File: config.mk
export PLATFORM = asap7
export DESIGN_NAME = mem_access_ctrl_flat
export DESIGN_NICKNAME = d
export VERILOG_FILES = /design/src/rtl/mem_access_ctrl_if.sv /design/src/rtl/mem_access_ctrl.sv /design/src/flat_wrapper.sv
export SDC_FILE = /design/constraint.sdc
export NUM_CORES = 1
export LEC_CHECK = 0
export BUFFER_PORTS_ARGS = -buffer_cell BUFx4_ASAP7_75t_R
export CORE_ASPECT_RATIO = 1.4
export CORE_UTILIZATION = 47
export CORNER = TC
export CTS_BUF_LIST = BUFx8_ASAP7_75t_R
export DETAILED_ROUTE_END_ITERATION = 16
export PLACE_DENSITY = 0.83
export SYNTH_ARGS = -nofsm -noshare
export SYNTH_HDL_FRONTEND = slang
export SYNTH_SLANG_ARGS = --single-unit
File: constraint.sdc
# times in ps, capacitances in fF
create_clock -name clk -period 595 [get_ports clk]
set_input_delay 119 -clock clk [delete_from_list [all_inputs] [get_ports clk]]
set_output_delay 119 -clock clk [all_outputs]
set_load 1 [all_outputs]
File: src/rtl/mem_access_ctrl_if.sv
// Bus bundle between the pipeline, the memory access controller and the data memory.
// The controller connects through the slave modport; the pipeline/memory side uses master.
interface mem_access_ctrl_if;
    logic        req_valid;
    logic        req_rw;
    logic [31:0] req_addr;
    logic [31:0] req_wdata;
    logic        stall;
    logic        resp_valid;
    logic [31:0] resp_rdata;
    logic        err;
    logic        mem_valid;
    logic        mem_rw;
    logic [31:0] mem_addr;
    logic [31:0] mem_wr_data;
    logic [31:0] mem_rd_data;
    logic        mem_ready;

    modport slave (
        input  req_valid, req_rw, req_addr, req_wdata, mem_rd_data, mem_ready,
        output stall, resp_valid, resp_rdata, err,
        mem_valid, mem_rw, mem_addr, mem_wr_data
    );

    modport master (
        output req_valid, req_rw, req_addr, req_wdata, mem_rd_data, mem_ready,
        input  stall, resp_valid, resp_rdata, err,
        mem_valid, mem_rw, mem_addr, mem_wr_data
    );
endinterface

File: src/rtl/mem_access_ctrl.sv
// Load/store controller between the pipeline and a handshaked data memory.
// Optional request timeout enabled by defining MEM_TIMEOUT_EN.
//
// state | meaning
// IDLE  | waiting for req_valid; accepts or rejects a request
// REQ   | mem_valid held with stable mem_* until mem_ready (or timeout)
// DONE  | resp_valid high for one cycle, then back to IDLE
module mem_access_ctrl #(
    parameter int ADDR_LIMIT     = 4112,
    parameter int TIMEOUT_CYCLES = 16
) (
    input logic              clk,
    input logic              rst,
    mem_access_ctrl_if.slave bus
);

    localparam logic [31:0] LIMIT = 32'(ADDR_LIMIT);

    if (TIMEOUT_CYCLES < 1) begin : g_bad_timeout
        $error("TIMEOUT_CYCLES must be at least 1");
    end

    typedef enum logic [1:0] {IDLE, REQ, DONE} state_t;

    state_t      state;
    state_t      state_nxt;
    logic        accept;
    logic        reject;
    logic        mem_done;
    logic        timeout;
    logic        mem_valid_d;
    logic        mem_rw_d;
    logic [31:0] mem_addr_d;
    logic [31:0] mem_wr_data_d;
    logic        resp_valid_d;
    logic [31:0] resp_rdata_d;
    logic        err_d;

    always_comb begin
        accept   = (state == IDLE) && bus.req_valid && (bus.req_addr < LIMIT);
        reject   = (state == IDLE) && bus.req_valid && !(bus.req_addr < LIMIT);
        mem_done = (state == REQ) && bus.mem_ready;
    end

`ifdef MEM_TIMEOUT_EN
    localparam int TW = $clog2(TIMEOUT_CYCLES + 1);

    logic [TW-1:0] req_cnt;

    always_ff @(posedge clk or posedge rst) begin
        if (rst) begin
            req_cnt <= '0;
        end else if (accept) begin
            req_cnt <= '0;
        end else if (state == REQ) begin
            req_cnt <= req_cnt + 1'b1;
        end
    end

    // Abort at the end of the TIMEOUT_CYCLES-th REQ cycle; a ready in that same cycle still wins.
    assign timeout = (state == REQ) && !bus.mem_ready && (req_cnt == TW'(TIMEOUT_CYCLES - 1));
`else
    assign timeout = 1'b0;
`endif

    always_ff @(posedge clk or posedge rst) begin
        if (rst) begin
            state           <= IDLE;
            bus.mem_valid   <= 1'b0;
            bus.mem_rw      <= 1'b0;
            bus.mem_addr    <= '0;
            bus.mem_wr_data <= '0;
            bus.resp_valid  <= 1'b0;
            bus.resp_rdata  <= '0;
            bus.err         <= 1'b0;
        end else begin
            state           <= state_nxt;
            bus.mem_valid   <= mem_valid_d;
            bus.mem_rw      <= mem_rw_d;
            bus.mem_addr    <= mem_addr_d;
            bus.mem_wr_data <= mem_wr_data_d;
            bus.resp_valid  <= resp_valid_d;
            bus.resp_rdata  <= resp_rdata_d;
            bus.err         <= err_d;
        end
    end

    always_comb begin
        state_nxt = state;
        case (state)
            IDLE:    if (accept) state_nxt = REQ;
                     else if (reject) state_nxt = DONE;
            REQ:     if (mem_done || timeout) state_nxt = DONE;
            DONE:    state_nxt = IDLE;
            default: state_nxt = IDLE;
        endcase
    end

    always_comb begin
        mem_valid_d   = bus.mem_valid;
        mem_rw_d      = bus.mem_rw;
        mem_addr_d    = bus.mem_addr;
        mem_wr_data_d = bus.mem_wr_data;
        resp_valid_d  = 1'b0;
        resp_rdata_d  = bus.resp_rdata;
        err_d         = 1'b0;
        case (state)
            IDLE: begin
                if (accept) begin
                    mem_valid_d   = 1'b1;
                    mem_rw_d      = bus.req_rw;
                    mem_addr_d    = bus.req_addr;
                    mem_wr_data_d = bus.req_wdata;
                end else if (reject) begin
                    resp_valid_d = 1'b1;
                    resp_rdata_d = '0;
                    err_d        = 1'b1;
                end
            end
            REQ: begin
                if (mem_done) begin
                    mem_valid_d  = 1'b0;
                    resp_valid_d = 1'b1;
                    if (!bus.mem_rw) resp_rdata_d = bus.mem_rd_data;
                end else if (timeout) begin
                    mem_valid_d  = 1'b0;
                    resp_valid_d = 1'b1;
                    resp_rdata_d = '0;
                    err_d        = 1'b1;
                end
            end
            default: ;
        endcase
    end

    // Reset forces stall low even if the pipeline keeps req_valid asserted.
    assign bus.stall = !rst && (((state == IDLE) && bus.req_valid) || (state == REQ));

endmodule

File: src/flat_wrapper.sv
// flat-port wrapper written by rule: the top's interface ports become plain ports
module mem_access_ctrl_flat 
#(
    parameter int ADDR_LIMIT     = 4112,
    parameter int TIMEOUT_CYCLES = 16
)
  (clk, rst, bus_req_valid, bus_req_rw, bus_req_addr, bus_req_wdata, bus_mem_rd_data, bus_mem_ready, bus_stall, bus_resp_valid, bus_resp_rdata, bus_err, bus_mem_valid, bus_mem_rw, bus_mem_addr, bus_mem_wr_data);
  mem_access_ctrl_if bus_i ();
  input logic clk;
  input logic rst;
  input wire logic [$bits(bus_i.req_valid)-1:0] bus_req_valid;
  input wire logic [$bits(bus_i.req_rw)-1:0] bus_req_rw;
  input wire logic [$bits(bus_i.req_addr)-1:0] bus_req_addr;
  input wire logic [$bits(bus_i.req_wdata)-1:0] bus_req_wdata;
  input wire logic [$bits(bus_i.mem_rd_data)-1:0] bus_mem_rd_data;
  input wire logic [$bits(bus_i.mem_ready)-1:0] bus_mem_ready;
  output wire logic [$bits(bus_i.stall)-1:0] bus_stall;
  output wire logic [$bits(bus_i.resp_valid)-1:0] bus_resp_valid;
  output wire logic [$bits(bus_i.resp_rdata)-1:0] bus_resp_rdata;
  output wire logic [$bits(bus_i.err)-1:0] bus_err;
  output wire logic [$bits(bus_i.mem_valid)-1:0] bus_mem_valid;
  output wire logic [$bits(bus_i.mem_rw)-1:0] bus_mem_rw;
  output wire logic [$bits(bus_i.mem_addr)-1:0] bus_mem_addr;
  output wire logic [$bits(bus_i.mem_wr_data)-1:0] bus_mem_wr_data;
  assign bus_i.req_valid = bus_req_valid;
  assign bus_i.req_rw = bus_req_rw;
  assign bus_i.req_addr = bus_req_addr;
  assign bus_i.req_wdata = bus_req_wdata;
  assign bus_i.mem_rd_data = bus_mem_rd_data;
  assign bus_i.mem_ready = bus_mem_ready;
  assign bus_stall = bus_i.stall;
  assign bus_resp_valid = bus_i.resp_valid;
  assign bus_resp_rdata = bus_i.resp_rdata;
  assign bus_err = bus_i.err;
  assign bus_mem_valid = bus_i.mem_valid;
  assign bus_mem_rw = bus_i.mem_rw;
  assign bus_mem_addr = bus_i.mem_addr;
  assign bus_mem_wr_data = bus_i.mem_wr_data;
  mem_access_ctrl #(.ADDR_LIMIT(ADDR_LIMIT), .TIMEOUT_CYCLES(TIMEOUT_CYCLES)) u_core (.clk(clk), .rst(rst), .bus(bus_i));
endmodule
Yosys cells after proc, flatten, opt, wreduce, memory -nomap -nowiden
Cells that the tools add are included.
{ "totals": {"ff_bits": 102, "in_bits": 101, "output_inout_bits": 101, "word_cells": 47} }
{ "op_classes": {"n_lt_le_gt_ge": 1, "n_eq_ne": 7, "mux": 17, "reduce_logical": 14} }
{ "op_table": {"columns": ["operator", "count"], "rows": [
  ["2-to-1 mux 32 bit", 4],
  ["case mux 32 bit (2 select lines)", 1],
  ["less-than comparator 32 x 13 -> 1 bit, second input constant", 1],
  ["2-to-1 mux 1 bit", 6],
  ["2-to-1 mux 2 bit", 3],
  ["!= test 2 x 1 -> 1 bit, second input constant", 3],
  ["logical AND 1 bit", 5],
  ["AND reduction 5 bit", 1],
  ["!= test 2 bit, second input constant", 2],
  ["case mux 1 bit (2 select lines)", 2],
  ["case mux 2 bit (2 select lines)", 1],
  ["AND reduction 2 bit", 2],
  ["!= test 3 x 1 -> 1 bit, second input constant", 1],
  ["AND reduction 3 bit", 1],
  ["equality test 2 x 1 -> 1 bit, second input constant", 1],
  ["zero test 1 bit", 2],
  ["zero test 2 bit", 1],
  ["nonzero test 2 bit", 1],
  ["logical OR 1 bit", 1]
]} }

Logic depth before layout (Yosys ltp)
Gate-level depths: netlist of the first run.
{ "logic_depth": {"ltp_word": 6, "depth_mapped": 6, "mapped_depth_nobuf": 4} }

Worst setup path after synthesis of the first run
No wires, ideal clock.
{ "synth_path": {"path_type": "in2out", "start": "in rst", "end": "out bus_stall", "arrival_time_ps": 513.0, "required_time_ps": 476.0, "setup_slack_ps": -37.0, "path_stages": 2, "path_buffers": 0, "path_cell_list": "INVx1 -> OA211x2"} }
{ "synth_between": {"elab_chain_cells": 2} }
{ "synth_lines": {"columns": ["element", "line", "rtl"], "rows": [
  ["from (decl)", "flat_wrapper.sv:10", "input logic rst;"],
  ["zero test 1 bit (no source line)", null, null],
  ["logical AND 1 bit", "mem_access_ctrl.sv:137", "assign bus.stall = !rst && (((state == IDLE) && bus.req_valid) || (state == REQ));"],
  ["to (decl)", "flat_wrapper.sv:17", "output wire logic [$bits(bus_i.stall)-1:0] bus_stall;"]
]} }
Every way passes these cells.

Worst setup path after layout of the first run
Ends and elaborated chain as after synthesis.

==> results of run 1 <==
[state kept, by name, indices dropped and copies added (netlist names)]
signal	count
u_core.state	2
u_core.bus.resp_rdata	32
u_core.bus.mem_wr_data	32
u_core.bus.mem_valid	1
u_core.bus.mem_rw	1
u_core.bus.resp_valid	1
u_core.bus.mem_addr	32
u_core.bus.err	1
[cell usage in the layout (no fill, tap or decap), types with 2 or more instances in the layout]
cell type | netlist | layout
NAND2x1 | 3 | 3
INVx4 | 0 | 2
BUFx8 | 0 | 9
BUFx4 | 0 | 201
DFFASRHQNx1 | 102 | 102
NOR2x1 | 52 | 52
OA21x2 | 47 | 47
OR5x1 | 46 | 46
AO21x1 | 2 | 2
INVx3 | 0 | 2
OR4x1 | 6 | 6
TIEHIx1 | 1 | 102
INVx1 | 104 | 104
BUFx3 | 2 | 2
BUFx6f | 7 | 2
OR3x1 | 2 | 2
AO32x1 | 32 | 32
AND4x1 | 2 | 2
[path summary, 6_finish.rpt]
check                                              from                         to  slack, ps  cells past startpoint
max in group asynchronous                           rst          u_core.bus.mem_rw        355                      3
worst min register to register  u_core.bus.mem_addr[17]    u_core.bus.mem_addr[17]         60                      1
worst max register to register          u_core.state[0]  u_core.bus.resp_rdata[19]        254                      5
worst max-delay path                                rst                  bus_stall        205                      4
worst min-delay path            u_core.bus.mem_addr[17]    u_core.bus.mem_addr[17]         60                      1
min in group asynchronous                           rst    u_core.bus.mem_addr[15]         90                      2
[routing by layer]
metal / GRT usage / vias to the layer above
M3: 0.1900 / 419
M1: - / 1958
M2: 0.1976 / 2749
M4: 0.04598 / 103
M7: 0 / -
M5: 0.03899 / 0
M6: 0 / 0
[through the flow]
stage          cells  hold WS, ps
4_1_cts          831        59.99
6_report         831        59.79
2_1_floorplan    547        56.92
5_1_grt          831        60.86
3_5_place_dp     817        59.88
3_3_place_gp     817        59.64
[kinds of logic (layout without fill, tap and decap cells)]
family	Yosys count	count (layout)
AND/OR/NAND/NOR	116	116
flip-flops	102	102
other	1	102
AO/OA/AOI/OAI	84	84
buffers and inverters	143	323
[power by group]
group / internal [W] / leakage [nW] / switching (W) / total [W]
sequential: 0.000122 / 15.6 / 0.000000300 / 0.000122
clock: 0.0000547 / 2.51 / 0.0000652 / 0.000120
combinational: 0.0000170 / 64.3 / 0.0000170 / 0.0000341
[final cells by class]
cell class | count | area share
clock buffers | 9 | 0.01665
flip-flops and latches | 102 | 0.4089
multi-input cells | 200 | 0.2212
well taps | 104 | 0.03207
clock inverters | 5 | 0.003700
repair buffers | 205 | 0.2219
inverters | 104 | 0.04841
tie cells | 102 | 0.04718
[critical path, stage by stage]
cell and delay (ps):
BUFx4 21, INVx3 33, OA211x2 61, BUFx4 28
==> impl_metrics.json, run 1 <==
{
  "netlist_area_um2": 67.61,
  "netlist.area_leader.share": 0.5719,
  "synth.yosys.seq_area_share": 0.5719,
  "wirelength_mm": 1.554,
  "vias_per_cell": 6.292,
  "grt_pass1_vias": 5080,
  "start_util": 0.4769,
  "route.vias.total": 5229,
  "dp_hpwl_mm": 1.172,
  "dp_slack_ps": 185.6,
  "numCtsBuffers": 9,
  "pin_count": 202,
  "grt_pass1_wl_mm": 2.483,
  "cts_tree": "built",
  "status": "complete, no violations",
  "synthXorXnorAreaFrac": 0,
  "cts-hold-fix-buffers": 0,
  "crit_type": "input port to primary output",
  "core_area_um2": 141.8,
  "die_area_um2": 196.5,
  "ys_ff_latch": 102,
  "gr-total-overflow": 0,
  "cts_root_buf": "BUFx8",
  "finalNetCount": 825,
  "clkSinkCount": 102,
  "ys_types": 24,
  "fillers": 731,
  "wl_m3_um": 753,
  "stdcell_area_um2": 94.57,
  "required_ps": 476,
  "drv_cap": 0,
  "synth_top_cells_by_area": "DFFASRHQNx1 57%, OR5x1 7.9%, OA21x2 7.1%",
  "netlist_top_cells_count": "104 x INVx1, 102 x DFFASRHQNx1, 52 x NOR2x1",
  "synth_comb_area_leader": "simple AND/OR/NAND/NOR gates",
  "crit_fanout": 36,
  "die_y_um": 16.19,
  "synth-compound-area-share": 0.1356,
  "hold_viol_final": 0,
  "wl_m4_um": 200,
  "gp_congestion": 0.5749,
  "rsz0062_at_grt": "no",
  "drv_slew": 0,
  "worstSetupEndpointType": "primary output",
  "rows": 52,
  "area_delta_synth_final_pct": 39.88,
  "syn_inst": 446,
  "tightest_slew_ps": 275.9,
  "timing.final.crit_share": 0.6551,
  "yosys.area.top_type": "DFFASRHQNx1",
  "setup_viol": 0,
  "firstDrtPassIters": 4,
  "clk_latency_ps": 54,
  "yosys.area_share.adder": 0,
  "placed_area_um2": 92.64,
  "leakage_nw": 82.45,
  "fin_skew_ps": 3.129,
  "synthSimpleGateAreaFrac": 0.1738,
  "fmax_mhz": 2565,
  "cts_resized": 0,
  "p_per_area_nw_per_um2": 2923,
  "wl_m2_um": 510,
  "yosysWarnings": 1,
  "vdd_drop_max_mv": 1.503,
  "max-clock-path-buffers": 2,
  "ys.flop_type": "DFFASRHQNx1",
  "seqCellArea_um2": 38.67,
  "topRoutingLayerUsed": "M5",
  "die_w_um": 12.14,
  "antenna_cells": 0,
  "setup_slack_ps": 205.2,
  "cp-start-kind": "input port",
  "grt_use_total": 0.09565,
  "wl_per_cell_um": 1.870,
  "clkTransAtPathRegs_ps": 18,
  "fin_crit_ps": 389.8,
  "cp.arrival_ps": 271,
  "synth.most_common_cell": "INVx1",
  "port-buffer-count": 201,
  "hp-class": "flip-flop to flip-flop",
  "detail-route-antenna-nets": 0,
  "multi_input_area_um2": 20.92,
  "syn-mean-instance-area_um2": 0.1516,
  "htreeDepth": 3,
  "relSlewSlack": 0.1379,
  "async_flop_share": 1.000,
  "finalSetupTns_ps": 0,
  "drtIter0Drc": 130,
  "drc_errors": 0,
  "drive_above_1_share": 0.3714,
  "post-cts-setup-buffers": 0,
  "power_w": 0.0002764,
  "grt_start_max_net_pins": 69,
  "final_util": 0.6670
}
Power figures use the tool's default switching activity.
==> run 2, diff against run 1 <==
clock period = 340 ps   (was 595 ps; I/O delays follow)
==> run 2 against run 1 <==
Total power increased by 82%. Clock skew down 0.27 ps. Cell count is 0.48% higher. Largest cell class unchanged. Highest routed layer unchanged.
==> impl_metrics.json, run 2 (synthesis gave the netlist of run 1 again) <==
{
  "crit_type": "flip-flop to primary output",
  "leakage_nw": 83.56,
  "gp_congestion": 0.5535,
  "holdPathStages": 2,
  "hp-class": "input port to flip-flop",
  "drv_cap": 0,
  "setup_viol": 0,
  "relSlewSlack": 0.3836,
  "min_from": "bus_mem_rd_data[2]",
  "fmax_mhz": 3613,
  "grt_start_max_net_pins": 103,
  "rows": 52,
  "status": "complete, no violations",
  "reg2reg_depth": 3,
  "start_util": 0.4769,
  "min_to": "u_core.bus.resp_rdata[2]",
  "p_sw_w": 0.0001507,
  "die_area_um2": 196.5,
  "final_util": 0.6711,
  "cts_tree": "built",
  "drc_errors": 0,
  "max-clock-path-buffers": 2,
  "core_area_um2": 141.8,
  "combPwrFrac": 0.120,
  "placed_area_um2": 92.93,
  "detail-route-antenna-nets": 0,
  "dp_slack_ps": 36.50,
  "die_w_um": 12.14,
  "power_frac_clock": 0.454,
  "reg2reg_from": "u_core.state[1]",
  "fillers": 741,
  "clkSinkCount": 102,
  "fin_skew_ps": 2.855,
  "clkTransAtPathRegs_ps": 20,
  "switching_share": 0.3002,
  "port-buffer-count": 201,
  "finalSetupTns_ps": 0,
  "cp-start-kind": "flip-flop",
  "pwr-share-seq": 0.426,
  "htreeDepth": 3,
  "cts_root_buf": "BUFx8",
  "cp.arrival_ps": 209,
  "final_common_cell": "BUFx4",
  "crit_fanout": 5,
  "timing.final.crit_share": 0.8140,
  "reg_top3": "u_core.bus.mem_addr: 32 flops, u_core.bus.mem_wr_data: 32 flops, u_core.bus.resp_rdata: 32 flops",
  "fin_crit_ps": 276.8,
  "drtIter0Drc": 195,
  "required_ps": 272,
  "route.vias.total": 5316,
  "worstSetupEndpointType": "primary output",
  "tightest_slew_ps": 197.2,
  "setup_slack_ps": 63.24,
  "area_delta_synth_final_pct": 40.74,
  "hold_viol_final": 0,
  "vdd_drop_max_mv": 2.702,
  "r2r_setup_slack_ps": 87,
  "cts-hold-fix-buffers": 0,
  "p_per_area_nw_per_um2": 5276,
  "grt_use_total": 0.09633,
  "grt_pass1_vias": 5085,
  "regToRegEndpoint": "u_core.bus.resp_rdata[31]",
  "gr-total-overflow": 0,
  "wirelength_mm": 1.586,
  "cts_resized": 0,
  "vias_per_cell": 6.366,
  "drive_above_1_share": 0.3735,
  "p_int_w": 0.0003512,
  "pin_count": 202,
  "die_y_um": 16.19,
  "stdcell_area_um2": 95.15,
  "grt_pass1_wl_mm": 2.495,
  "drv_slew": 0,
  "firstDrtPassIters": 3,
  "numCtsBuffers": 9,
  "final_cell_mix": "201 x BUFx4, 105 x INVx1, 102 x DFFASRHQNx1, 102 x TIEHIx1, 52 x NOR2x1",
  "clk_latency_ps": 54,
  "wl_per_cell_um": 1.899,
  "finalNetCount": 827,
  "rsz0062_at_grt": "no",
  "antenna_cells": 0,
  "dp_hpwl_mm": 1.195,
  "post-cts-setup-buffers": 0
}
run 2: cell types whose count changed in the layout (fill, tap and decap cells not counted):
cell    delta
INVx6      +1
INVx5      +1
INVx4      -1
INVx1      +1
BUFx8      +1
BUFx6f     +2
INVx2      -1
run 2: per-layer routing:
metal | vias to the layer above | global-route usage | wire length [um]
M7 | - | 0 | 0
M6 | 0 | 0 | 0
M5 | 0 | 0.03445 | 86
M4 | 99 | 0.04981 | 207
M3 | 464 | 0.1979 | 788
M2 | 2789 | 0.1920 | 504
M1 | 1964 | - | -
run 2: how the worst max path moves through the flow:
stage	to	slack, ps	cells after the start	start
4_1_cts	bus_stall	62	2	u_core.state[1]
6_report	bus_stall	63	2	u_core.state[1]
3_5_place_dp	u_core.bus.resp_rdata[31]	36	5	bus_req_addr[11]
5_1_grt	bus_stall	57	2	u_core.state[1]
3_3_place_gp	u_core.bus.resp_rdata[20]	43	5	bus_req_addr[11]
2_1_floorplan	bus_stall	37	2	rst
run 2: worst max-delay path: stages, from the launching register on:
cell and delay [ps]:
DFFASRHQNx1 77, OA211x2 50, BUFx4 28
run 2: area by class of cell:
class	count	area, um2	area share
sequential	102	38.67	0.4064
tap	104	3.033	0.03187
tie	102	4.461	0.04689
clock inverter	6	0.4666	0.004903
clock buffer	10	1.750	0.01839
timing repair buffer	207	21.27	0.2236
multi-input combinational	200	20.92	0.2199
inverter	104	4.578	0.04812
run 2: per-stage QoR:
step           instances  total power (W)  hold slack, ps
6_report             835        0.0005020           41.17
5_1_grt              835        0.0005160           37.85
3_5_place_dp         819        0.0002797           59.65
2_1_floorplan        547        0.0002451           56.92
3_3_place_gp         819        0.0002793           59.83
4_1_cts              835        0.0005032           41.33
run 2: power groups by stage:
stage	Clock, W	Sequential (W)	Combinational, W
4_1_cts	0.000230	0.000214	0.0000595
5_1_grt	0.000239	0.000214	0.0000631
3_3_place_gp	0	0.000220	0.0000590
6_report	0.000228	0.000214	0.0000601
2_1_floorplan	0	0.000220	0.0000247
3_5_place_dp	0	0.000220	0.0000593
==> run 3, diff against run 2 <==
ABC_AREA = 1   (was default)
CORE_UTILIZATION = 49   (was 47)
clock period = 230 ps   (was 340 ps; I/O delays follow)
==> run 3 against run 2 <==
The flow now finishes with violations (setup timing). Worst hold slack worse by 36 ps. Global-route usage is 1.4 points higher. Register-to-register slack worse by 120 ps. Cell count is 18% higher. Largest power group unchanged.
==> impl_metrics.json, run 3 <==
{
  "grt_pass1_wl_mm": 3.113,
  "drive_above_1_share": 0.4555,
  "htreeDepth": 3,
  "vdd_drop_max_mv": 4.392,
  "placedCellCount": 940,
  "dp_hpwl_mm": 1.399,
  "yosys.area.top_type": "DFFASRHQNx1",
  "detail-route-antenna-nets": 0,
  "cts_tree": "built",
  "p_per_area_nw_per_um2": 7287,
  "rsz0062_at_grt": "yes",
  "min_from": "bus_mem_ready",
  "netlist_top_cells_count": "105 x INVx1, 102 x DFFASRHQNx1, 60 x NAND2x2",
  "crit_fanout": 3,
  "cts_root_buf": "BUFx8",
  "antenna_cells": 0,
  "clkTransAtPathRegs_ps": 20,
  "max-clock-path-buffers": 2,
  "die_area_um2": 222.1,
  "grt_use_total": 0.1102,
  "relSlewSlack": 0.4304,
  "final_common_cell": "BUFx4",
  "synth.most_common_cell": "INVx1",
  "vias_per_cell": 6.015,
  "grt_start_max_net_pins": 103,
  "timing.final.crit_share": 1.149,
  "wl_m3_mm": 1.092,
  "async_flop_share": 1.000,
  "die_w_um": 12.89,
  "ys_ff_latch": 102,
  "crit_type": "flip-flop to primary output",
  "finalNetCount": 972,
  "crit_start": "u_core.state[1]",
  "yosysWarnings": 1,
  "setup_slack_ps": -34.37,
  "firstDrtPassIters": 2,
  "port-buffer-count": 201,
  "hp-class": "input port to flip-flop",
  "wl_m4_um": 243,
  "die_y_um": 17.24,
  "wirelength_mm": 2.012,
  "rows": 56,
  "reg_top3": "u_core.bus.mem_addr: 32 flops, u_core.bus.mem_wr_data: 32 flops, u_core.bus.resp_rdata: 32 flops",
  "syn-mean-instance-area_um2": 0.1551,
  "reg2reg_from": "u_core.state[1]",
  "required_ps": 184,
  "drtIter0Drc": 88,
  "pin_count": 202,
  "leakage_nw": 123.0,
  "grt_pass1_vias": 5971,
  "ys_types": 23,
  "placed_area_um2": 110.4,
  "final_cell_mix": "200 x BUFx4, 104 x INVx1, 102 x DFFASRHQNx1, 102 x TIEHIx1, 60 x NAND2x2",
  "worstSetupEndpointType": "primary output",
  "fin_crit_ps": 264.4,
  "power_w": 0.0009038,
  "tightest_slew_ps": 182.3,
  "syn_inst": 524,
  "stdcell_area_um2": 124.0,
  "netlist_area_um2": 81.28,
  "area_delta_synth_final_pct": 52.59,
  "fin_skew_ps": 3.273,
  "ys.flop_type": "DFFASRHQNx1",
  "wl_m2_um": 593,
  "start_util": 0.4953,
  "gp_congestion": 0.5634,
  "dp_slack_ps": -42.59,
  "drv_slew": 0,
  "numCtsBuffers": 9,
  "cp.arrival_ps": 218,
  "drv_cap": 0,
  "clkSinkCount": 102,
  "cp-start-kind": "flip-flop",
  "clk_latency_ps": 55,
  "synth.yosys.seq_area_share": 0.4757,
  "route.vias.total": 5943,
  "synth_top_cells_by_area": "DFFASRHQNx1 48%, NAND2x2 11%, NOR3x1 9.5%",
  "violations": "setup timing",
  "stdcell_count": 988,
  "hold_viol_final": 0,
  "drc_errors": 0,
  "status": "finished, violations left",
  "fmax_mhz": 3783,
  "setup_viol": 100,
  "core_area_um2": 164.1,
  "wl_per_cell_um": 2.036,
  "gr-total-overflow": 0,
  "netlist.area_leader.share": 0.4757
}
-- run 3: cell types whose count changed in the layout (fill, tap and decap cells not counted), sizes merged, moves of 32 or more --
cell | previous run | this run
AND3 | 1 | 35
NAND2 | 3 | 72
OAI21 | 1 | 35
OR5 | 46 | 0
NOR3 | 1 | 48
OA21 | 47 | 1
AO32 | 32 | 0
NOR2 | 52 | 18
AOI21 | 0 | 48
BUF | 217 | 278
-- run 3: layer usage --
layer | global-route usage | vias up | share of wire
M1 | - | 2173 | -
M3 | 0.2389 | 414 | 0.54
M4 | 0.05199 | 102 | 0.12
M5 | 0.03419 | 0 | 0.041
M7 | 0 | - | 0
M2 | 0.2124 | 3254 | 0.29
M6 | 0 | 0 | 0
-- run 3: worst paths after layout --
| path | end | slack (ps) | cells after the start |
|---|---|---|---|
| worst max-delay path | bus_stall | -34 | 5 |
| worst min-delay path | u_core.state[0] | 5 | 2 |
| worst max register to register | u_core.bus.resp_rdata[12] | -30 | 8 |
| worst min register to register | u_core.bus.mem_valid | 57 | 1 |
| max in group asynchronous | u_core.bus.mem_wr_data[17] | 136 | 3 |
| min in group asynchronous | u_core.bus.mem_valid | 38 | 3 |
-- run 3: kinds of logic (layout without fill, tap and decap cells) --
| logic type | after synthesis | count (layout) | share of synthesized area |
|---|---|---|---|
| AOI/OAI and AO/OA | 86 | 86 | 0.1225 |
| and+or+nand+nor | 195 | 195 | 0.2987 |
| buffers and inverters | 140 | 391 | 0.1026 |
| other | 1 | 102 | 0.0005381 |
| DFF | 102 | 102 | 0.4757 |
-- run 3: repair_timing --
item,4_1_cts,5_1_grt
resized for setup,70,21
hold buffers,0,0
gates cloned,15,0
pin swaps,16,14
setup buffers,12,6
endpoints found under the setup margin,85,100
-- run 3: final cells by class --
type	count	area, um2
Fill cell	695	40.08
Sequential cell	102	38.67
Multi-Input combinational cell	281	37.88
Timing Repair Buffer	268	32.40
Inverter	107	4.768
Tie cell	102	4.461
Tap cell	112	3.266
Clock buffer	10	1.750
Clock inverter	6	0.8456
-- run 3: worst max-delay path, stage by stage (launching register included) --
cell,delay [ps]
DFFASRHQNx1,71
INVx2,13
NOR2x1,13
BUFx3,23
OA21x2,25
BUFx6f,17
-- run 3: where the power goes --
part           total (W)  leakage [nW]  switching [W]  internal (W)
registers       0.000363          17.5    0.000000972      0.000362
logic           0.000175           102      0.0000899     0.0000854
clock network   0.000366          3.19       0.000201      0.000165
total           0.000904           123       0.000292      0.000612
-- run 3: stage by stage --
step | utilization | hold WS [ps] | setup TNS, ps
floorplan | - | 42.37 | -2118
global placement | 0.6727 | 57.44 | -3251
detailed placement | 0.6727 | 58.03 | -3664
CTS | 0.7405 | 4.039 | -1673
global route | 0.7558 | 2.841 | -2453
finish | 0.7558 | 5.184 | -1880
